[src/rtl/shift_register_sequencer_if.sv]
// shift_register_sequencer_if: host-side command handshake and status bundle.
interface shift_register_sequencer_if #(
    parameter int WIDTH = 4,
    parameter int CNT_W = 3
);
    logic             cmd_valid;
    logic             cmd_ready;
    logic [1:0]       cmd_op;
    logic [CNT_W-1:0] cmd_count;
    logic [WIDTH-1:0] cmd_data;
    logic             cmd_fill;
    logic             busy;
    logic             done;
    modport master (output cmd_valid, cmd_op, cmd_count, cmd_data, cmd_fill, input cmd_ready, busy, done);
    modport slave  (input cmd_valid, cmd_op, cmd_count, cmd_data, cmd_fill, output cmd_ready, busy, done);
endinterface

[src/rtl/shift_register_sequencer.sv]
// shift_register_sequencer: sequences load/shift/rotate commands onto a 4-bit universal shift register.
module shift_register_sequencer #(
    parameter int WIDTH = 4,
    parameter int CNT_W = 3
) (
    input  logic                      clk,
    input  logic                      clear_b,
    shift_register_sequencer_if.slave cmd_if,
    output logic [1:0]                sr_s,
    output logic                      sr_serial_in_r,
    output logic                      sr_serial_in_l,
    output logic [WIDTH-1:0]          sr_parallel_in,
    input  logic [WIDTH-1:0]          sr_parallel_out
);
    localparam logic [1:0] OP_LOAD = 2'b00;
    localparam logic [1:0] OP_SHUP = 2'b01;
    localparam logic [1:0] OP_SHDN = 2'b10;
    localparam logic [1:0] OP_ROT  = 2'b11;

    typedef enum logic [1:0] {IDLE, LOAD, SHIFT, DONE} state_t;

    state_t           r_state;
    state_t           w_next;
    logic [1:0]       r_op;
    logic [CNT_W-1:0] r_cnt;
    logic [WIDTH-1:0] r_data;
    logic             r_fill;
    logic             w_accept;
    logic             w_shift;
    logic             w_unused;

    assign w_accept = r_state == IDLE && cmd_if.cmd_valid;
    assign w_shift  = r_state == SHIFT;
    // only the MSB is fed back (ROT); the rest of the register output is not needed here
    assign w_unused = &{1'b0, sr_parallel_out[WIDTH-2:0]};

    always_ff @(posedge clk or negedge clear_b) begin
        if (!clear_b) begin
            r_state <= IDLE;
            r_op    <= '0;
            r_cnt   <= '0;
            r_data  <= '0;
            r_fill  <= 1'b0;
        end else begin
            r_state <= w_next;
            if (w_accept) begin
                r_op   <= cmd_if.cmd_op;
                r_cnt  <= cmd_if.cmd_count;
                r_data <= cmd_if.cmd_data;
                r_fill <= cmd_if.cmd_fill;
            end else if (w_shift) begin
                r_cnt  <= r_cnt - 1'b1;
            end
        end
    end

    always_comb begin
        w_next = w_accept ? (cmd_if.cmd_op == OP_LOAD ? LOAD : cmd_if.cmd_count != '0 ? SHIFT : DONE)
               : r_state == LOAD  ? DONE
               : r_state == SHIFT ? (r_cnt == CNT_W'(1) ? DONE : SHIFT)
               : r_state == DONE  ? IDLE
               : r_state;
    end

    assign cmd_if.cmd_ready = r_state == IDLE;
    assign cmd_if.busy      = r_state != IDLE;
    assign cmd_if.done      = r_state == DONE;
    assign sr_s             = r_state == LOAD ? 2'b11 : w_shift ? (r_op == OP_SHDN ? 2'b10 : 2'b01) : 2'b00;
    assign sr_parallel_in   = r_state == LOAD ? r_data : '0;
    // ROT feeds the current MSB straight back into bit0 within the same cycle
    assign sr_serial_in_r   = !w_shift ? 1'b0 : r_op == OP_SHUP ? r_fill : r_op == OP_ROT ? sr_parallel_out[WIDTH-1] : 1'b0;
    assign sr_serial_in_l   = w_shift && r_op == OP_SHDN && r_fill;
endmodule

[src/flat_wrapper.sv]
// flat-port wrapper written by rule: the top's interface ports become plain ports
module shift_register_sequencer_flat 
#(
    parameter int WIDTH = 4,
    parameter int CNT_W = 3
)
  (clk, clear_b, sr_s, sr_serial_in_r, sr_serial_in_l, sr_parallel_in, sr_parallel_out, cmd_if_cmd_valid, cmd_if_cmd_op, cmd_if_cmd_count, cmd_if_cmd_data, cmd_if_cmd_fill, cmd_if_cmd_ready, cmd_if_busy, cmd_if_done);
  shift_register_sequencer_if #(.WIDTH(WIDTH), .CNT_W(CNT_W)) cmd_if_i ();
  input  logic clk;
  input  logic clear_b;
  output logic [1:0] sr_s;
  output logic sr_serial_in_r;
  output logic sr_serial_in_l;
  output logic [WIDTH-1:0] sr_parallel_in;
  input  logic [WIDTH-1:0] sr_parallel_out;
  input wire logic [$bits(cmd_if_i.cmd_valid)-1:0] cmd_if_cmd_valid;
  input wire logic [$bits(cmd_if_i.cmd_op)-1:0] cmd_if_cmd_op;
  input wire logic [$bits(cmd_if_i.cmd_count)-1:0] cmd_if_cmd_count;
  input wire logic [$bits(cmd_if_i.cmd_data)-1:0] cmd_if_cmd_data;
  input wire logic [$bits(cmd_if_i.cmd_fill)-1:0] cmd_if_cmd_fill;
  output wire logic [$bits(cmd_if_i.cmd_ready)-1:0] cmd_if_cmd_ready;
  output wire logic [$bits(cmd_if_i.busy)-1:0] cmd_if_busy;
  output wire logic [$bits(cmd_if_i.done)-1:0] cmd_if_done;
  assign cmd_if_i.cmd_valid = cmd_if_cmd_valid;
  assign cmd_if_i.cmd_op = cmd_if_cmd_op;
  assign cmd_if_i.cmd_count = cmd_if_cmd_count;
  assign cmd_if_i.cmd_data = cmd_if_cmd_data;
  assign cmd_if_i.cmd_fill = cmd_if_cmd_fill;
  assign cmd_if_cmd_ready = cmd_if_i.cmd_ready;
  assign cmd_if_busy = cmd_if_i.busy;
  assign cmd_if_done = cmd_if_i.done;
  shift_register_sequencer #(.WIDTH(WIDTH), .CNT_W(CNT_W)) u_core (.clk(clk), .clear_b(clear_b), .cmd_if(cmd_if_i), .sr_s(sr_s), .sr_serial_in_r(sr_serial_in_r), .sr_serial_in_l(sr_serial_in_l), .sr_parallel_in(sr_parallel_in), .sr_parallel_out(sr_parallel_out));
endmodule
[config.mk]
export PLATFORM = asap7
export DESIGN_NAME = shift_register_sequencer_flat
export DESIGN_NICKNAME = d
export VERILOG_FILES = /design/src/rtl/shift_register_sequencer_if.sv /design/src/rtl/shift_register_sequencer.sv /design/src/flat_wrapper.sv
export SDC_FILE = /design/constraint.sdc
export NUM_CORES = 1
export LEC_CHECK = 0
export BUFFER_PORTS_ARGS = -buffer_cell BUFx2_ASAP7_75t_R
export CORE_ASPECT_RATIO = 1.4
export CORE_MARGIN = 0.75
export CORE_UTILIZATION = 29
export CORNER = BC
export CTS_BUF_LIST = BUFx4_ASAP7_75t_R
export DETAILED_ROUTE_END_ITERATION = 7
export PLACE_DENSITY_LB_ADDON = 0.15
export SYNTH_ARGS = -nofsm -noshare
export SYNTH_HDL_FRONTEND = slang
export SYNTH_SLANG_ARGS = --single-unit
[constraint.sdc]
# times in ps, capacitances in fF
create_clock -name clk -period 150 [get_ports clk]
set_input_delay 15 -clock clk [delete_from_list [all_inputs] [get_ports clk]]
set_output_delay 15 -clock clk [all_outputs]
set_load 1 [all_outputs]
[asap7_excerpts/config.mk]
# Excerpt of asap7/config.mk
# The design's config.mk overrides what is set with ?=.
export DONT_USE_CELLS          = *x1p*_ASAP7* *xp*_ASAP7*
export DONT_USE_CELLS          += SDF* ICG*
export PLACE_DENSITY ?= 0.60
export MIN_ROUTING_LAYER       ?= M2
export MIN_CLK_ROUTING_LAYER   ?= M4
export MAX_ROUTING_LAYER       ?= M7
[asap7_excerpts/tech.lef]
# Excerpt of asap7/lef/asap7_tech_1x_201209.lef
LAYER M1
  TYPE ROUTING ;
  DIRECTION VERTICAL ;
  PITCH 0.036 ;
  WIDTH 0.018 ;
END M1
LAYER M2
  TYPE ROUTING ;
  DIRECTION HORIZONTAL ;
  WIDTH 0.018 ;
  PITCH 0.045 0.036 ;
END M2
LAYER M3
  TYPE ROUTING ;
  DIRECTION VERTICAL ;
  PITCH 0.036 ;
  WIDTH 0.018 ;
END M3
LAYER M4
  TYPE ROUTING ;
  DIRECTION HORIZONTAL ;
  PITCH 0.048 ;
  WIDTH 0.024 ;
END M4
LAYER M5
  TYPE ROUTING ;
  DIRECTION VERTICAL ;
  PITCH 0.048 ;
  WIDTH 0.024 ;
END M5
LAYER M6
  TYPE ROUTING ;
  DIRECTION HORIZONTAL ;
  PITCH 0.064 ;
  WIDTH 0.032 ;
END M6
LAYER M7
  TYPE ROUTING ;
  DIRECTION VERTICAL ;
  PITCH 0.064 ;
  WIDTH 0.032 ;
  TYPE ROUTING ;
  DIRECTION VERTICAL ;
END M7
# Excerpt of asap7/lef/asap7sc7p5t_28_R_1x_220121a.lef
SITE asap7sc7p5t
  CLASS CORE ;
  SIZE 0.054 BY 0.270 ;
END asap7sc7p5t
[asap7_excerpts/setRC.tcl]
# Excerpt of asap7/setRC.tcl
# kohm/um and fF/um, for estimates until the routed wires are extracted.
set_layer_rc -layer M2 -resistance 4.62311E-02 -capacitance 1.84542E-01
set_layer_rc -layer M3 -resistance 3.63251E-02 -capacitance 1.53955E-01
set_layer_rc -layer M4 -resistance 2.03083E-02 -capacitance 1.89434E-01
set_layer_rc -layer M5 -resistance 1.93005E-02 -capacitance 1.71593E-01
set_layer_rc -layer M6 -resistance 1.18619E-02 -capacitance 1.76146E-01
set_layer_rc -layer M7 -resistance 1.25311E-02 -capacitance 1.47030E-01
set_wire_rc -signal -resistance 3.23151E-02 -capacitance 1.73323E-01
set_wire_rc -clock -resistance 5.13971E-02 -capacitance 1.44549E-01
[asap7_excerpts/cells.lib]
/* An excerpt, not the whole library; the values are those that the flow read. Cells: for some kinds
   of gate, the type with the most instances after synthesis (run 1). It also covers part of the
   worst setup path after synthesis (run 1). Delay tables are given for some arcs of that path. The
   other tables are samples, cut to their first index points. Units and nominal conditions, the same
   in each file, are given once. Everything else is left out. */
/* asap7/lib/NLDM/asap7sc7p5t_AO_RVT_FF_nldm_211120.lib.gz */
library (asap7sc7p5t_AO_RVT_FF_nldm_211120) {
  delay_model : table_lookup;
  capacitive_load_unit (1,ff);
  leakage_power_unit : "1pW";
  time_unit : "1ps";
  voltage_unit : "1V";
  input_threshold_pct_fall : 50;
  input_threshold_pct_rise : 50;
  nom_temperature : 0;
  nom_voltage : 0.77;
  output_threshold_pct_fall : 50;
  output_threshold_pct_rise : 50;
  slew_lower_threshold_pct_fall : 10;
  slew_lower_threshold_pct_rise : 10;
  slew_upper_threshold_pct_fall : 90;
  slew_upper_threshold_pct_rise : 90;
  operating_conditions (PVT_0P77V_0C) {
    process : 1;
    temperature : 0;
    voltage : 0.77;
  }
  power_lut_template (power_template_7x7_x1) {
    variable_1 : input_transition_time;
    variable_2 : total_output_net_capacitance;
  }
  cell (AO21x1_ASAP7_75t_R) {
    area : 0.08748;
    leakage_power () {
      value : 82.0151;
    }
    pin (Y) {
      direction : output;
      function : "(A1 * A2) + (B)";
      internal_power () {
        related_pin : "B";
        when : "(!A1 * !A2)";
        rise_power (power_template_7x7_x1) {
          index_1 ("5, 10, 20");
          index_2 ("0.72, 1.44");
          values ( \
            "0.124563, 0.130423", \
            "0.118582, 0.123404", \
            "0.11508, 0.119451" \
          );
        }
      }
    }
    pin (A1) {
      direction : input;
      capacitance : 0.620008;
      rise_capacitance : 0.620008;
      fall_capacitance : 0.611597;
    }
    pin (A2) {
      direction : input;
      capacitance : 0.634173;
      rise_capacitance : 0.634173;
      fall_capacitance : 0.634001;
    }
    pin (B) {
      direction : input;
      capacitance : 0.634463;
      rise_capacitance : 0.626818;
      fall_capacitance : 0.634463;
    }
  }
}
/* asap7/lib/NLDM/asap7sc7p5t_INVBUF_RVT_FF_nldm_220122.lib.gz */
library (asap7sc7p5t_INVBUF_RVT_FF_nldm_211120) {
  lu_table_template (delay_template_7x7_x1) {
    variable_1 : input_net_transition;
    variable_2 : total_output_net_capacitance;
  }
  cell (BUFx4f_ASAP7_75t_R) {
    area : 0.11664;
    pin (Y) {
      direction : output;
      function : "A";
      timing () {
        related_pin : "A";
        timing_sense : positive_unate;
        timing_type : combinational;
        cell_fall (delay_template_7x7_x1) {
          index_1 ("5, 10, 20, 40, 80, 160, 320");
          index_2 ("2.88, 5.76, 11.52, 23.04, 46.08, 92.16, 184.32");
          values ( \
            "12.8191, 15.0062, 18.7808, 25.7411, 39.3084, 66.2967, 120.204", \
            "14.5053, 16.6978, 20.4654, 27.4395, 41.0018, 67.9863, 121.897", \
            "17.5658, 19.7144, 23.497, 30.4303, 44.0261, 70.997, 124.906", \
            "22.1217, 24.4244, 28.3201, 35.3996, 48.9658, 75.9369, 129.852", \
            "28.497, 30.9928, 35.071, 42.2038, 55.8164, 82.6524, 136.587", \
            "37.385, 40.1285, 44.4614, 51.7337, 65.3104, 92.2917, 146.166", \
            "50.1911, 53.2921, 58.1079, 65.806, 79.5884, 106.472, 160.174" \
          );
        }
      }
    }
    pin (A) {
      direction : input;
      capacitance : 1.08995;
      rise_capacitance : 1.08995;
      fall_capacitance : 1.08939;
    }
  }
}
/* asap7/lib/NLDM/asap7sc7p5t_SIMPLE_RVT_FF_nldm_211120.lib.gz */
library (asap7sc7p5t_SIMPLE_RVT_FF_nldm_250407) {
  lu_table_template (delay_template_7x7) {
    variable_1 : input_net_transition;
    variable_2 : total_output_net_capacitance;
  }
  cell (NAND3x1_ASAP7_75t_R) {
    area : 0.16038;
    pin (Y) {
      direction : output;
      function : "(!A) + (!B) + (!C)";
      timing () {
        related_pin : "B";
        timing_sense : negative_unate;
        timing_type : combinational;
        cell_rise (delay_template_7x7) {
          index_1 ("5, 10, 20, 40, 80, 160, 320");
          index_2 ("0.72, 1.44, 2.88, 5.76, 11.52, 23.04, 46.08");
          values ( \
            "9.29711, 11.3301, 15.2673, 22.9821, 38.251, 68.6799, 129.47", \
            "10.8462, 12.8956, 16.8746, 24.6439, 39.953, 70.4034, 131.218", \
            "13.9325, 16.2046, 20.2144, 28.0145, 43.3992, 73.892, 134.72", \
            "18.5257, 21.4435, 26.4983, 34.9429, 50.3349, 80.8865, 141.761", \
            "25.4199, 29.159, 35.8244, 46.7316, 64.3232, 94.9931, 155.924", \
            "36.1234, 40.9878, 49.5205, 63.8325, 86.8604, 122.878, 184.334", \
            "53.5015, 59.7318, 70.8707, 89.6296, 119.432, 167.035, 240.148" \
          );
        }
      }
    }
    pin (A) {
      direction : input;
      capacitance : 1.42068;
      rise_capacitance : 1.41627;
      fall_capacitance : 1.42068;
    }
    pin (B) {
      direction : input;
      capacitance : 1.38196;
      rise_capacitance : 1.38196;
      fall_capacitance : 1.33708;
    }
    pin (C) {
      direction : input;
      capacitance : 1.33341;
      rise_capacitance : 1.33341;
      fall_capacitance : 1.28371;
    }
  }
  cell (NOR2x1_ASAP7_75t_R) {
    area : 0.08748;
    cell_leakage_power : 45.8729;
    leakage_power () {
      value : 45.8729;
    }
    pin (Y) {
      direction : output;
      function : "(!A * !B)";
    }
    pin (A) {
      direction : input;
      capacitance : 1.08944;
      rise_capacitance : 1.05275;
      fall_capacitance : 1.08944;
    }
    pin (B) {
      direction : input;
      capacitance : 1.10419;
      rise_capacitance : 1.10419;
      fall_capacitance : 1.10223;
    }
  }
}
/* asap7/lib/NLDM/asap7sc7p5t_SEQ_RVT_FF_nldm_220123.lib */
library (asap7sc7p5t_SEQ_RVT_FF_nldm_220123) {
  power_lut_template (passive_power_template_7x1) {
    variable_1 : input_transition_time;
  }
  cell (DFFASRHQNx1_ASAP7_75t_R) {
    area : 0.37908;
    leakage_power () {
      value : 190.671;
    }
    pin (QN) {
      direction : output;
      function : "IQN";
    }
    pin (CLK) {
      direction : input;
      capacitance : 0.503152;
      rise_capacitance : 0.503152;
      fall_capacitance : 0.502958;
      internal_power () {
        when : "(!D * !RESETN * !SETN * !QN)";
        rise_power (passive_power_template_7x1) {
          index_1 ("5, 10");
          values ( \
            "0.3345, 0.32966" \
          );
        }
      }
    }
    pin (D) {
      direction : input;
      capacitance : 0.623429;
      rise_capacitance : 0.623429;
      fall_capacitance : 0.620511;
    }
    pin (RESETN) {
      direction : input;
      capacitance : 0.802909;
      rise_capacitance : 0.802909;
      fall_capacitance : 0.800303;
    }
    pin (SETN) {
      direction : input;
      capacitance : 1.16446;
      rise_capacitance : 1.16211;
      fall_capacitance : 1.16446;
    }
    ff (IQN,IQNN) {
      clear : "!SETN";
      clocked_on : "CLK";
      next_state : "!D";
      preset : "!RESETN";
    }
  }
}
; Cells and area after synthesis (run 1), for the excerpt's cell types
[synth_cell_usage]
columns = cell, count, area_um2
row1 = DFFASRHQNx1, 12, 4.549
row2 = AO21x1, 11, 0.962
row3 = NOR2x1, 9, 0.787
row4 = NAND3x1, 1, 0.160
row5 = BUFx4f, 1, 0.117
row6 = other types (21), 42, 4.170
row7 = total, 76, 10.745

; Slew, load and delay along the worst setup path after synthesis (run 1)
; No wires, ideal clock.
[synth_launch]
path_kind = flip-flop to flip-flop
launch_clock_arrival_ps = 0.0
[synth_path_arcs]
columns = cell, arc, edges, in_slew_ps, fanout, load_fF, cell_delay_ps
row1 = DFFASRHQNx1, CLK->QN, rise->fall, 0.0, 3, 2.37, 43.0
row2 = BUFx4f, A->Y, fall->fall, 24.1, 10, 9.96, 23.5
row3 = NAND3x1, B->Y, fall->rise, 16.0, 8, 6.09, 27.6
row4 = OA21x2, A2->Y, rise->rise, 46.2, 1, 0.62, 22.3
[synth_path_end]
arrival_ps = 116.4
required_time_ps = 135.3
slack_ps = 18.9

==> results of run 1 <==
## final timing paths
kind / slack, ps / to / startpoint
max: -23 / cmd_if_cmd_ready / u_core.r_state[0]
min reg2reg: 51 / u_core.r_data[3] / u_core.r_data[3]
min: 3 / u_core.r_data[2] / cmd_if_cmd_data[2]
min in group asynchronous: 3 / u_core.r_op[0] / clear_b
max reg2reg: -18 / u_core.r_data[3] / u_core.r_state[0]
max in group asynchronous: 137 / u_core.r_data[0] / clear_b
## repair_timing
action,in CTS,in global routing
gates resized for setup,22,1
hold endpoints to repair,17,0
hold buffers,7,0
setup buffers,9,2
setup endpoints to repair,13,21
pin swaps,10,3
## area by class of cell
type	instances	area, µm²
clock buffer	3	0.3062
clock inverter	1	0.05832
fill	223	18.76
inverter	10	0.4811
multi-input combinational	50	5.672
sequential	12	4.549
tap	52	1.516
tie	12	0.5249
timing repair buffer	48	4.141
## synth_stat cells
cell type	count	area, µm²
NAND3x1	1	0.1604
BUFx4f	1	0.1166
OA21x2	4	0.4082
NAND2x1	3	0.2624
TIEHIx1	1	0.04374
OR3x1	1	0.08748
AND3x1	1	0.08748
INVx3	1	0.07290
OR5x1	1	0.1166
OR4x1	2	0.2041
DFFASRHQNx1	12	4.549
OA211x2	1	0.1166
AOI22x1	1	0.1458
OR2x2	1	0.08748
AND2x2	6	0.5249
NAND2x2	1	0.1458
AO31x2	2	0.4666
AND2x4	1	0.1458
INVx2	1	0.05832
AO21x1	11	0.9623
AND3x2	1	0.1021
NOR2x1	9	0.7873
AO32x1	2	0.2333
BUFx6f	2	0.2916
INVx1	8	0.3499
OA31x2	1	0.2187
## per-stage QoR
stage | utilization (%) | TNS, ps
floorplan | - | 0
global placement | 40.81 | 0
detailed placement | 40.81 | -0.3446
CTS | 47.65 | -259.7
global route | 47.89 | -420.4
finish | 47.89 | -336.0
## state kept, by name, indices dropped and copies added, names as in the netlist
signal and cells:
u_core.r_op 2, u_core.r_data 4, u_core.r_state 2, u_core.r_cnt 3
u_core.r_fill 1
## layer usage
metal	vias to the layer above	routed length (µm)
M1	362	-
M2	467	82
M3	33	114
M4	13	20
M5	0	13
M6	0	0
M7	-	0
## logic make-up (layout without fill, tap and decap cells)
| family | Yosys count | count (layout) |
|---|---|---|
| AOI/OAI and AO/OA | 22 | 22 |
| DFF | 12 | 12 |
| and+or+nand+nor | 28 | 28 |
| buffers and inverters | 13 | 62 |
| other | 1 | 12 |
## critical path, stage by stage, from the launching register on
cell and delay [ps]:
DFFASRHQNx1 55, BUFx3 22, BUFx6f 14, NAND2x2 11
INVx2 6, BUFx3 12
## report_power, final
group	switching (mW)	internal, mW
sequential	0.0544	0.209
clock	0.0422	0.0499
combinational	0.240	0.336
==> flow_metrics.env, run 1 <==
export IMPL_synth_xor_xnor_area_share_pct=0
export IMPL_grt_util_m4_pct=2.644
export IMPL_1st_iter_drt_viols=4
export IMPL_cts_buffers=3
export IMPL_timing_hold_violations_final=0
export IMPL_antenna_diode_count=0
export IMPL_tritoncts="done"
export IMPL_cts_htree_levels=1
export IMPL_layout_setup_ws_ps=-22.56
export IMPL_total_leakage_power_nw=9.024
export IMPL_share_of_cells_above_drive_strength_1_pct=55.88
export IMPL_numClockSinks=12
export IMPL_violations_in_the_final_reports="negative setup slack"
export IMPL_grt_most_used_layer="M3"
export IMPL_floorplan_die_width_um=6.644
export IMPL_yosys_cell_types_count=26
export IMPL_final_hold_worst_slack_ps=2.508
export IMPL_root_buffer="BUFx4"
export IMPL_total_power_mw=0.9319
export IMPL_worst_endpoint_required_ps=135
export IMPL_dr_total_vias=875
export IMPL_clock_skew_final_ps=1.118
export IMPL_globalRoute_totalOverflow=0
export IMPL_die_h_um=8.702
export IMPL_mostFrequentLayoutCells="24 x BUFx3, 20 x BUFx2, 12 x DFFASRHQNx1, 12 x TIEHIx1, 11 x AO21x1"
export IMPL_grtUsagem3_pct=10.73
export IMPL_final_net_count=154
export IMPL_max_cap_violations=0
export IMPL_die_area_um2=57.82
export IMPL_pin_count_of_the_biggest_net_entering_global_routing=13
export IMPL_global_route_usage_total_pct=5.346
export IMPL_sequential_to_total_area_share_from_yosys_stat_pct=42.33
export IMPL_grt_first_pass_wirelength_um=380
export IMPL_postSynthCellCount=76
export IMPL_critical_path_fanout_max=5
export IMPL_period_share_pct=115.0
export IMPL_route_detailed_drc=0
export IMPL_ys_warn_count=1
export IMPL_post_place_ws_ps=-0.3446
export IMPL_worst_slew_margin_rel_pct=87.03
export IMPL_setup_worst_path_end_class="output pin"
export IMPL_total_placed_cells_including_tap_cells=167
export IMPL_outcome="finished with violations"
export IMPL_synth_compound_gate_area_share_pct=23.74
export IMPL_setup_repair_after_global_routing_missed_its_margin="true"
export IMPL_cp_data_arrival_time_ps=158
export IMPL_worstSkewPairLatency_ps=36
export IMPL_rows=26
export IMPL_first_global_vias=914
export IMPL_dpl_cell_area_um2=14.70
export IMPL_synthAdderAreaFrac_pct=0
export IMPL_global_route_usage_m2_pct=9.771
export IMPL_port_buffers=24
export IMPL_fin_crit_ps=172.6
export IMPL_dr_vias_cell=4.654
export IMPL_drt_pass1_iter_count=2
export IMPL_area_delta_synth_final_pct=60.52
export IMPL_post_dp_hpwl_um=173.8
export IMPL_clk_pin_slew_ps=13
export IMPL_simple_gate_portion_of_the_synthesized_area_pct=25.24
export IMPL_startpoint_type="flip-flop"
export IMPL_power_density_nw_per_um2=54030
export IMPL_final_cell_area_um2=17.25
export IMPL_peakVddDrop_uv=16270
export IMPL_timing_setup_critical_path_class="flip-flop to output pin"
export IMPL_holdCritPathClass="input pin to flip-flop"
export IMPL_drt_wl_total_um=230
export IMPL_core_area_um2=36.01
export IMPL_number_of_top_level_pins=28
export IMPL_layout_cells_most_common="BUFx3"
export IMPL_synth_seq_cells=12
export IMPL_cts_buffer_depth=2
export IMPL_synthesis_area_per_instance_um2=0.1414
export IMPL_initial_core_util_pct=29.84
export IMPL_timing_fmax_ghz=5.795
export IMPL_maxSlewViolCount=0
export IMPL_timing_worst_slew_pin_value_ps=41.51
export IMPL_antenna_left=0
export IMPL_largest_family_of_logic_cells_by_synthesized_area="simple AND/OR/NAND/NOR gates"
export IMPL_synth_cell_area_um2=10.75
export IMPL_r2r_worst_path_cells=6
export IMPL_place_congestion=0.4739
export IMPL_timing_final_setup_violations=21
export IMPL_route_detailed_wl_per_inst_um=1.223
export IMPL_hold_depth=3
export IMPL_fin_cells=188
Note: power is estimated with default switching activity, not from simulation.
==> run 2: changes to the inputs <==
--- a/config.mk
+++ b/config.mk
@@ -13,6 +13,7 @@
 export CTS_BUF_LIST = BUFx4_ASAP7_75t_R
 export DETAILED_ROUTE_END_ITERATION = 7
 export PLACE_DENSITY_LB_ADDON = 0.15
+export SKIP_CTS_REPAIR_TIMING = 1
 export SYNTH_ARGS = -nofsm -noshare
 export SYNTH_HDL_FRONTEND = slang
 export SYNTH_SLANG_ARGS = --single-unit
==> flow_metrics.env, run 2 (synthesis gave the netlist of run 1 again) <==
export IMPL_outcome="finished with violations"
export IMPL_violations_in_the_final_reports="negative setup slack"
export IMPL_numClockSinks=12
export IMPL_timing_setup_critical_path_class="flip-flop to output pin"
export IMPL_dpl_cell_area_um2=14.70
export IMPL_critical_path_fanout_max=5
export IMPL_critical_path_startpoint="u_core.r_state[0]"
export IMPL_r2r_worst_path_cells=5
export IMPL_total_placed_cells_including_tap_cells=167
export IMPL_antenna_diode_count=0
export IMPL_maxSlewViolCount=0
export IMPL_place_congestion=0.4739
export IMPL_post_dp_hpwl_um=173.8
export IMPL_net_switching_power_mw=0.3304
export IMPL_total_power_mw=0.9051
export IMPL_setup_repair_after_global_routing_missed_its_margin="true"
export IMPL_dr_vias_cell=4.692
export IMPL_period_share_pct=115.7
export IMPL_antenna_left=0
export IMPL_global_route_usage_total_pct=4.960
export IMPL_fillCellCount=218
export IMPL_pin_count_of_the_biggest_net_entering_global_routing=13
export IMPL_timing_hold_violations_final=0
export IMPL_grt_first_pass_wirelength_um=351
export IMPL_fin_cells=185
export IMPL_fin_util_pct=47.00
export IMPL_worstSkewPairLatency_ps=36
export IMPL_total_leakage_power_nw=8.700
export IMPL_route_detailed_wl_per_inst_um=1.216
export IMPL_port_buffers=24
export IMPL_power_share_sequential_pct=29.1
export IMPL_initial_core_util_pct=29.84
export IMPL_final_net_count=151
export IMPL_fin_crit_ps=173.5
export IMPL_cts_buffers=3
export IMPL_peakVddDrop_uv=15810
export IMPL_reg2reg_slack_ps=3
export IMPL_layout_area_seq_um2=4.549
export IMPL_holdCritPathClass="input pin to flip-flop"
export IMPL_power_density_nw_per_um2=53470
export IMPL_post_place_ws_ps=-0.3446
export IMPL_worstReg2RegStart="u_core.r_state[0]"
export IMPL_die_h_um=8.702
export IMPL_rows=26
export IMPL_max_cap_violations=0
export IMPL_root_buffer="BUFx4"
export IMPL_area_delta_synth_final_pct=57.54
export IMPL_cp_data_arrival_time_ps=159
export IMPL_globalRoute_totalOverflow=0
export IMPL_worst_endpoint_required_ps=135
export IMPL_top_regs="u_core.r_data: 4 flops, u_core.r_cnt: 3 flops"
export IMPL_number_of_top_level_pins=28
export IMPL_flip_flop_count_of_the_largest_register_all_copies_and_words_added=4
export IMPL_timing_final_setup_violations=11
export IMPL_die_area_um2=57.82
export IMPL_comb_power_share_pct=60.7
export IMPL_1st_iter_drt_viols=13
export IMPL_power_report_internal_total_mw=0.5747
export IMPL_floorplan_die_width_um=6.644
export IMPL_setup_worst_path_end_class="output pin"
export IMPL_timing_fmax_ghz=5.763
export IMPL_startpoint_type="flip-flop"
export IMPL_cts_htree_levels=1
export IMPL_netSwitchingFraction_pct=36.51
export IMPL_first_global_vias=838
export IMPL_crit_reg2reg_capture="u_core.r_data[1]"
export IMPL_layout_cells_most_common="BUFx3"
export IMPL_clk_pin_slew_ps=13
export IMPL_tritoncts="done"
export IMPL_critPathCapture="cmd_if_cmd_ready"
export IMPL_largest_register="u_core.r_data"
export IMPL_timing_worst_slew_pin_value_ps=41.47
export IMPL_dr_total_vias=868
export IMPL_clock_skew_final_ps=1.148
export IMPL_multiInputGateArea_um2=5.672
export IMPL_drt_pass1_iter_count=2
export IMPL_cts_buffer_depth=2
export IMPL_core_area_um2=36.01
export IMPL_worst_slew_margin_rel_pct=87.04
export IMPL_mostFrequentLayoutCells="22 x BUFx3, 20 x BUFx2, 12 x DFFASRHQNx1, 12 x TIEHIx1, 11 x AO21x1"
export IMPL_route_detailed_drc=0
export IMPL_layout_setup_ws_ps=-23.51
export IMPL_final_cell_area_um2=16.93
export IMPL_drt_wl_total_um=225
export IMPL_share_of_cells_above_drive_strength_1_pct=54.89
export IMPL_power_share_clock_pct=10.2
==> run 2: cell types whose count changed in the layout (fill, tap and decap cells not counted) <==
cell / previous run / this run
BUFx6f: 4 / 3
BUFx3: 24 / 22
==> run 2: power by group through the flow <==
stage          Combinational, mW  Clock [mW]  Sequential (mW)
2_1_floorplan              0.350           0            0.254
3_3_place_gp               0.435           0            0.270
3_5_place_dp               0.438           0            0.270
4_1_cts                    0.440      0.0938            0.268
5_1_grt                    0.575      0.0988            0.269
6_report                   0.549      0.0920            0.264
==> run 2: cell type report <==
cell class,instances,share of cell area (%)
Sequential cell,12,26.87
Inverter,10,2.842
Timing Repair Buffer,45,22.57
Multi-Input combinational cell,50,33.51
Clock inverter,1,0.3445
Tap cell,52,8.958
Tie cell,12,3.101
Clock buffer,3,1.809
==> run 2: worst min path at each step <==
stage                     cells after the start               end  slack (ps)          startpoint
after CTS                                     1    u_core.r_op[0]         -20             clear_b
after global routing                          3  u_core.r_data[2]           2  cmd_if_cmd_data[2]
final                                         3  u_core.r_data[2]           3  cmd_if_cmd_data[2]
after global placement                        1    u_core.r_op[0]          19             clear_b
after detailed placement                      1    u_core.r_op[0]          19             clear_b
after floorplan                               0   u_core.r_cnt[0]          -2             clear_b
==> run 2: worst max-delay path, cell delays in order (launching register included) <==
cell and delay [ps]:
DFFASRHQNx1 56, BUFx3 22, BUFx6f 15, NAND2x2 10, INVx2 6, BUFx3 13
==> run 2: through the flow <==
| step | hold slack (ps) | setup TNS [ps] |
|---|---|---|
| after floorplan | -1.904 | 0 |
| after global placement | 19.24 | 0 |
| after detailed placement | 19.12 | -0.3446 |
| after CTS | -19.57 | -304.8 |
| after global routing | 1.715 | -270.4 |
| final | 2.506 | -214.0 |
==> run 2: per-layer routing <==
layer,wire length (µm),track usage (%),up-vias
M4,21,2.568,13
M1,-,-,356
M5,12,3.152,0
M7,0,0,-
M6,0,0,0
M2,80,9.765,457
M3,110,9.061,42
==> run 3: changes to the inputs <==
--- a/config.mk
+++ b/config.mk
@@ -6,11 +6,13 @@
 export NUM_CORES = 1
 export LEC_CHECK = 0
 export BUFFER_PORTS_ARGS = -buffer_cell BUFx2_ASAP7_75t_R
-export CORE_ASPECT_RATIO = 1.4
+export CAP_MARGIN = 5
+export CORE_ASPECT_RATIO = 0.5
 export CORE_MARGIN = 0.75
 export CORE_UTILIZATION = 29
 export CORNER = BC
 export CTS_BUF_LIST = BUFx4_ASAP7_75t_R
+export CTS_CLUSTER_SIZE = 16
 export DETAILED_ROUTE_END_ITERATION = 7
 export PLACE_DENSITY_LB_ADDON = 0.15
 export SKIP_CTS_REPAIR_TIMING = 1
==> flow_metrics.env, run 3 (synthesis gave the netlist of run 1 again) <==
export IMPL_timing_worst_slew_pin_value_ps=41.23
export IMPL_port_buffers=24
export IMPL_worst_endpoint_required_ps=135
export IMPL_top_regs="u_core.r_data: 4 flops, u_core.r_cnt: 3 flops"
export IMPL_violations_in_the_final_reports="negative setup slack"
export IMPL_peakVddDrop_uv=8406
export IMPL_cts_htree_levels=1
export IMPL_area_delta_synth_final_pct=46.41
export IMPL_first_global_vias=839
export IMPL_total_leakage_power_nw=8.152
export IMPL_number_of_top_level_pins=28
export IMPL_worstSkewPairLatency_ps=36
export IMPL_dr_total_vias=878
export IMPL_setup_worst_path_end_class="output pin"
export IMPL_cts_buffer_depth=2
export IMPL_power_share_clock_pct=10.8
export IMPL_root_buffer="BUFx4"
export IMPL_setup_repair_after_global_routing_missed_its_margin="true"
export IMPL_netSwitchingFraction_pct=36.83
export IMPL_final_net_count=148
export IMPL_timing_setup_critical_path_class="flip-flop to output pin"
export IMPL_core_area_um2=34.77
export IMPL_route_detailed_drc=0
export IMPL_power_share_sequential_pct=29.8
export IMPL_net_switching_power_mw=0.3181
export IMPL_power_report_internal_total_mw=0.5456
export IMPL_worst_slew_margin_rel_pct=87.12
export IMPL_startpoint_type="flip-flop"
export IMPL_period_share_pct=119.9
export IMPL_initial_core_util_pct=30.90
export IMPL_1st_iter_drt_viols=0
export IMPL_dr_vias_cell=5.488
export IMPL_global_route_usage_m2_pct=10.43
export IMPL_cts_buffers=3
export IMPL_layout_cells_most_common="BUFx2"
export IMPL_antenna_diode_count=0
export IMPL_share_of_cells_above_drive_strength_1_pct=53.08
export IMPL_total_power_mw=0.8637
export IMPL_mostFrequentLayoutCells="21 x BUFx2, 20 x BUFx3, 12 x DFFASRHQNx1, 12 x TIEHIx1, 11 x AO21x1"
export IMPL_place_congestion=0.5526
export IMPL_clock_skew_final_ps=1.440
export IMPL_flip_flop_count_of_the_largest_register_all_copies_and_words_added=4
export IMPL_cp_data_arrival_time_ps=165
export IMPL_fin_crit_ps=179.8
export IMPL_fin_cells=160
export IMPL_maxSlewViolCount=0
export IMPL_total_placed_cells_including_tap_cells=146
export IMPL_drt_wl_total_um=212
export IMPL_timing_final_setup_violations=11
export IMPL_fin_util_pct=45.24
export IMPL_globalRoute_totalOverflow=0
export IMPL_numClockSinks=12
export IMPL_grt_first_pass_wirelength_um=349
export IMPL_timing_fmax_ghz=5.561
export IMPL_route_detailed_wl_per_inst_um=1.325
export IMPL_post_place_ws_ps=6.661
export IMPL_die_h_um=5.804
export IMPL_tritoncts="done"
export IMPL_grt_most_used_layer="M2"
export IMPL_antenna_left=0
export IMPL_floorplan_die_width_um=10.11
export IMPL_critical_path_fanout_max=4
export IMPL_holdCritPathClass="input pin to flip-flop"
export IMPL_pin_count_of_the_biggest_net_entering_global_routing=13
export IMPL_post_dp_hpwl_um=169.8
export IMPL_comb_power_share_pct=59.4
export IMPL_grtUsagem3_pct=8.895
export IMPL_drt_pass1_iter_count=1
export IMPL_rows=15
export IMPL_clk_pin_slew_ps=13
export IMPL_die_area_um2=58.67
export IMPL_setup_total_negative_slack_ps=-207.0
export IMPL_fillCellCount=190
export IMPL_outcome="finished with violations"
export IMPL_timing_hold_violations_final=0
export IMPL_global_route_usage_total_pct=4.835
export IMPL_layout_setup_ws_ps=-29.83
export IMPL_power_density_nw_per_um2=54900
export IMPL_max_cap_violations=0
export IMPL_largest_register="u_core.r_data"
export IMPL_grt_util_m4_pct=2.260
run 3: cell types whose count changed in the layout (fill, tap and decap cells not counted), sizes merged:
cell  change
BUF       -3
run 3: per-stage QoR:
stage | instance area (µm²) | hold WS [ps]
2_1_floorplan | 11.23 | -1.904
3_3_place_gp | 14.14 | 19.30
3_5_place_dp | 14.14 | 19.15
4_1_cts | 14.51 | -19.31
5_1_grt | 15.73 | 1.312
6_report | 15.73 | 2.078
run 3: routing by layer:
layer | routed length, µm | vias up
M1 | - | 350
M2 | 92 | 474
M3 | 94 | 34
M4 | 13 | 20
M5 | 11 | 0
M6 | 0 | 0
M7 | 0 | -
run 3: final timing paths:
check	from	to	slack, ps	depth (start not counted)
setup / recovery	u_core.r_state[0]	sr_s[1]	-30	5
hold / removal	cmd_if_cmd_data[1]	u_core.r_data[1]	2	3
min in group asynchronous	clear_b	u_core.r_data[0]	2	3
hold reg to reg	u_core.r_data[3]	u_core.r_data[3]	51	2
setup reg to reg	u_core.r_state[1]	u_core.r_state[1]	1	6
max in group asynchronous	clear_b	u_core.r_cnt[0]	137	3
run 3: cell type report:
| type | count | area (µm²) | share of cell area (%) |
|---|---|---|---|
| multi-input cells | 50 | 5.511 | 35.03 |
| flip-flops and latches | 12 | 4.549 | 28.92 |
| repair buffers | 42 | 3.426 | 21.78 |
| well taps | 30 | 0.8748 | 5.561 |
| tie cells | 12 | 0.5249 | 3.336 |
| inverters | 10 | 0.4811 | 3.058 |
| clock buffers | 3 | 0.3062 | 1.946 |
| clock inverters | 1 | 0.05832 | 0.3707 |
run 3: critical path, cell delays in order, from the launching register on:
cell and delay [ps]:
DFFASRHQNx1 48, BUFx3 20, INVx3 7, OR4x1 28
NAND2x1 10, BUFx3 13
run 3: power groups by stage:
stage	Combinational, mW	Sequential [mW]	Clock [mW]
2_1_floorplan	0.350	0.254	0
3_3_place_gp	0.450	0.262	0
6_report	0.513	0.258	0.0931
3_5_place_dp	0.450	0.262	0
4_1_cts	0.451	0.259	0.0957
5_1_grt	0.537	0.262	0.0997
